$ cat config.mk
export PLATFORM = ihp-sg13g2
export DESIGN_NAME = receive
export DESIGN_NICKNAME = d
export VERILOG_FILES = /design/src/rtl/receive.sv
export SDC_FILE = /design/constraint.sdc
export NUM_CORES = 1
export LEC_CHECK = 0
export BUFFER_PORTS_ARGS = -buffer_cell sg13g2_buf_2
export CAP_MARGIN = 20
export CORE_MARGIN = 20
export CORE_UTILIZATION = 30
export CTS_CLUSTER_SIZE = 6
export DETAILED_ROUTE_END_ITERATION = 12
export HOLD_SLACK_MARGIN = 0.12
export PLACE_DENSITY = 0.53
export SLEW_MARGIN = 0
export SYNTH_ARGS = -nofsm -noshare
export SYNTH_HDL_FRONTEND = slang
export SYNTH_SLANG_ARGS = --single-unit
$ cat constraint.sdc
create_clock -name r_clk -period 1.3 [get_ports r_clk]
set_clock_uncertainty 0.2 [all_clocks]
set_input_delay 0.065 -clock r_clk [delete_from_list [all_inputs] [get_ports r_clk]]
set_output_delay 0.065 -clock r_clk [all_outputs]
set_load 0.1 [all_outputs]
$ cat src/rtl/receive.sv
// Receive buffer: accepts instruction words from a transmitter into a small RAM and flags done/overflow.
// Optional idle watchdog in RECV is enabled by defining RECEIVE_TIMEOUT_EN.
module receive #(
    parameter int IWIDTH  = 32,
    parameter int DEPTH   = 2,
    parameter int AWIDTH  = 1,
    parameter int TIMEOUT = 16
) (
    input  logic              r_clk,
    input  logic              r_rst,
    input  logic              r_i_start,
    input  logic [IWIDTH-1:0] r_i_instr,
    input  logic              r_i_last,
    input  logic              r_i_ack,
    output logic              r_o_syn,
    input  logic [AWIDTH-1:0] r_i_rd_addr,
    output logic [IWIDTH-1:0] r_o_rd_data,
    output logic [AWIDTH:0]   r_o_count,
    output logic              r_o_done,
    output logic              r_o_err
);

    typedef enum logic [1:0] {IDLE, RECV, DONE, ERR} state_e;

    localparam logic [AWIDTH:0] DEPTH_C = DEPTH[AWIDTH:0];
    localparam logic [AWIDTH:0] ONE_C   = 1;

    state_e              state_q, state_d;
    logic [AWIDTH:0]     count_q, count_d;
    logic                wr_en;
    logic [IWIDTH-1:0]   mem [DEPTH];
    logic [IWIDTH-1:0]   rd_data_q;

`ifdef RECEIVE_TIMEOUT_EN
    localparam int TW = $clog2(TIMEOUT + 1);
    localparam logic [TW-1:0] TO_C   = TIMEOUT[TW-1:0];
    localparam logic [TW-1:0] TONE_C = 1;
    logic [TW-1:0] idle_q, idle_d;
`else
    // Watchdog not built; the empty block only keeps TIMEOUT referenced.
    if (TIMEOUT < 1) begin : g_timeout_unused
    end
`endif

    // NOTE: every variable driven here gets a default first, so no latch is inferred.
    always_comb begin
        state_d = state_q;
        count_d = count_q;
        wr_en   = 1'b0;
`ifdef RECEIVE_TIMEOUT_EN
        idle_d  = '0;
`endif
        case (state_q)
            RECV: begin
                if (r_i_ack) begin
                    if (count_q < DEPTH_C) begin
                        wr_en   = 1'b1;
                        count_d = count_q + ONE_C;
                        if (r_i_last) state_d = DONE;
                    end else begin
                        // Overflow: word dropped, count holds at DEPTH.
                        state_d = ERR;
                    end
                end
`ifdef RECEIVE_TIMEOUT_EN
                else begin
                    idle_d = idle_q + TONE_C;
                    if (idle_d == TO_C) state_d = ERR;
                end
`endif
            end
            IDLE, DONE, ERR: begin
                if (r_i_start) begin
                    state_d = RECV;
                    count_d = '0;
                end
            end
            default: state_d = IDLE;
        endcase
    end

    // NOTE: sequential state uses non-blocking assignments so all registers update together.
    always_ff @(posedge r_clk) begin
        if (!r_rst) begin
            state_q   <= IDLE;
            count_q   <= '0;
            rd_data_q <= '0;
`ifdef RECEIVE_TIMEOUT_EN
            idle_q    <= '0;
`endif
        end else begin
            state_q <= state_d;
            count_q <= count_d;
`ifdef RECEIVE_TIMEOUT_EN
            idle_q  <= idle_d;
`endif
            if ({1'b0, r_i_rd_addr} < DEPTH_C) rd_data_q <= mem[r_i_rd_addr];
            else                               rd_data_q <= '0;
        end
    end

    // NOTE: the buffer is deliberately left out of reset so it maps onto plain RAM.
    always_ff @(posedge r_clk) begin
        if (r_rst && wr_en) mem[count_q[AWIDTH-1:0]] <= r_i_instr;
    end

    assign r_o_syn     = (state_q == RECV);
    assign r_o_done    = (state_q == DONE);
    assign r_o_err     = (state_q == ERR);
    assign r_o_count   = count_q;
    assign r_o_rd_data = rd_data_q;

endmodule

==> results.sh <==
export IMPL_post_dp_hpwl_um=9680
export IMPL_timing_final_crit_share_pct=94.1
export IMPL_hold_depth=3
export IMPL_n_antenna_cell=0
export IMPL_violations="negative hold slack, max-fanout violations"
export IMPL_wl_um=13800
export IMPL_synth_seq_area_share_pct=65.1
export IMPL_drc=0
export IMPL_critPathMaxFanout=6
export IMPL_grt_pass1_wl_um=21700
export IMPL_cp_data_arrival_time_ns=1.20
export IMPL_syn_inst=303
export IMPL_insertion_delay_ns=0.29
export IMPL_fin_util_pct=46.8
export IMPL_drtIter0Drc=61
export IMPL_reg2reg_depth=5
export IMPL_dp_slack_ns=0.0599
export IMPL_layout_setup_ws_ns=0.0766
export IMPL_postCtsSetupBuffers=0
export IMPL_start_util_pct=30.7
export IMPL_cts_hold_buf=105
export IMPL_yosysWarnings=1
export IMPL_rrSetupSlack_ns=0.08
export IMPL_setup_violations_final=0
export IMPL_coreArea_um2=24500
export IMPL_dr_pass1_iters=4
export IMPL_cts_tree="built"
export IMPL_total_leakage_power_uw=0.906
export IMPL_antenna_found_initial=0
export IMPL_ys_ff_latch=100
export IMPL_p_per_area_nw_per_um2=819
export IMPL_die_h_um=198
export IMPL_critPathLaunchType="register"
export IMPL_ioPinCount=75
export IMPL_yosys_top_cells_area="dfrbpq_1, mux2_1, a21oi_1"
export IMPL_cts_htree_levels=4
export IMPL_cts_clk_slew_worst_paths_ns=0.03
export IMPL_vias=2898
export IMPL_grt_max_degree=17
export IMPL_synthTopCellsByCount="dfrbpq_1, mux2_1, a21oi_1, nand2_1, nand2b_1"
export IMPL_placementRows=41
export IMPL_holdCritStartpoint="r_i_ack"
export IMPL_grt_pass1_vias=3257
export IMPL_worst_slew_pin_transition_ns=0.234
export IMPL_synth_distinct_cells=19
export IMPL_holdWs_ns=-0.225
export IMPL_min_period_ns=1.22
export IMPL_wl_per_cell_um=22.1
export IMPL_fillers=1400
export IMPL_syn_avg_cell_area_um2=24.8
export IMPL_clock_path_buffers=2
export IMPL_min_to="state_q[1]$_SDFFE_PN0P_"
export IMPL_vias_per_cell=4.63
export IMPL_drive_gt1_share_pct=18.1
export IMPL_worst_setup_path_type="reg -> reg"
export IMPL_setup_tns_ns=0
export IMPL_cts_root_buf="buf_8"
export IMPL_vdd_drop_max_mv=6.24
export IMPL_rsz0062_at_grt="false"
export IMPL_cts_sinks=100
export IMPL_cts_made_buffers=17
export IMPL_report_final_slew_viol_count=0
export IMPL_p_total_uw=9380
export IMPL_num_tap_cells=0
export IMPL_required_ns=1.27
export IMPL_place_congestion=0.496
export IMPL_hp_class="in -> reg"
export IMPL_areaGrowthSynthToFinish_pct=52.2
export IMPL_syn_area_um2=7520
export IMPL_synthFlopType="dfrbpq_1"
export IMPL_maxCapViolCount=0
export IMPL_die_w_um=198
export IMPL_numPortBuffers=74
export IMPL_status="finished with violations"
export IMPL_fin_nets=651
export IMPL_synth_most_common_cell="dfrbpq_1"
export IMPL_grt_ovfl_total=0
export IMPL_r2r_start="r_o_count[1]$_SDFFE_PN0P_"
export IMPL_grt_usage_pct=4.90
export IMPL_drv_fanout=1
export IMPL_yosysTopAreaCell="dfrbpq_1"
export IMPL_endpoint_kind="register"
export IMPL_slew_limit_headroom_pct=90.7
export IMPL_ant_nets=0
export IMPL_hold_viol=4
export IMPL_timing_rr_end="mem[1][29]$_DFFE_PP_"
export IMPL_die_area_um2=39400
export IMPL_synth_top_area_share_pct=65.1
export IMPL_fmax_ghz=0.817
## routing by layer
metal   part of all wire [%]  vias up  global-route usage (%)  wire (µm)
Metal4                  0.30        0                       0         42
Metal2                    57     1239                    12.5       7910
Metal1                     -     1643                       -          -
Metal5                     0        -                       0          0
Metal3                    43       16                    7.68       5890
## kinds of logic (layout without fill, tap and decap cells)
group           count (synthesis)  in the layout  share of synthesized area [%]
compound gates                 37             37                           4.46
buf+inv                        22            246                           5.74
flops                         100            100                           65.1
mux                            65             65                           15.7
other cells                     1            100                         0.0965
simple gates                   78             78                           8.85
## final cells by class
cell class	count	area (µm²)	share of cell area, %
flip-flops and latches	100	4900	42.8
repair buffers	211	2790	24.3
multi-input cells	180	2190	19.1
clock buffers	20	771	6.73
tie cells	100	726	6.34
clock inverters	12	65.3	0.570
inverters	3	16.3	0.143
## how the worst max path moves through the flow
stage / cells after the start / end / from / slack [ns]
after floorplan: 6 / mem[1][10]$_DFFE_PP_ / state_q[0]$_SDFFE_PN0P_ / 0.04
after global placement: 6 / mem[1][1]$_DFFE_PP_ / r_i_ack / 0.08
after detailed placement: 6 / mem[1][29]$_DFFE_PP_ / r_i_ack / 0.06
after CTS: 3 / r_o_syn / state_q[0]$_SDFFE_PN0P_ / 0.01
after global routing: 5 / mem[1][16]$_DFFE_PP_ / r_o_count[1]$_SDFFE_PN0P_ / 0.02
final: 5 / mem[1][29]$_DFFE_PP_ / r_o_count[1]$_SDFFE_PN0P_ / 0.08
## registers in the layout, summed over array words and instances (netlist names)
name         cells
r_o_rd_data     32
r_o_count        2
state_q          2
mem             64
## power breakdown
group | internal, µW | switching [µW]
logic | 835 | 705
registers | 4870 | 141
clock network | 1890 | 932
## what timing repair did
action / 4_1_cts / 5_1_grt
hold endpoints to repair: 100 / 7
gates resized for setup: 0 / 3
endpoints found under the setup margin: 0 / 3
## layout by cell type (no fill, tap or decap)
cell           instances
buf_2                 77
buf_8                 10
dfrbpq_1              98
dlygate4sd3_1        105
nand3_1                3
mux2_1                62
buf_16                16
dfrbpq_2               2
nor2b_2                2
mux2_2                 3
a21oi_1               34
or2_1                  1
and4_1                 1
and2_1                 1
inv_1                 15
nand2b_1              32
buf_1                 21
tiehi                100
and4_2                 1
nand4_1                1
nand2_1               34
buf_4                  2
nor2b_1                2
o21ai_1                3
## metrics by stage
step / instance area, µm² / hold slack (ns) / std cells
2_1_floorplan: 8250 / -0.0476 / 402
3_3_place_gp: 8890 / 0.0583 / 489
3_5_place_dp: 8890 / 0.0574 / 489
4_1_cts: 11400 / -0.241 / 626
5_1_grt: 11500 / -0.244 / 626
6_report: 11500 / -0.225 / 626
## worst max-delay path: stages (launching register included)
cell,delay (ns)
dfrbpq_2,0.19
nor2b_2,0.10
and4_2,0.24
buf_8,0.10
buf_4,0.11
mux2_1,0.16
Power figures use the tool's default switching activity.
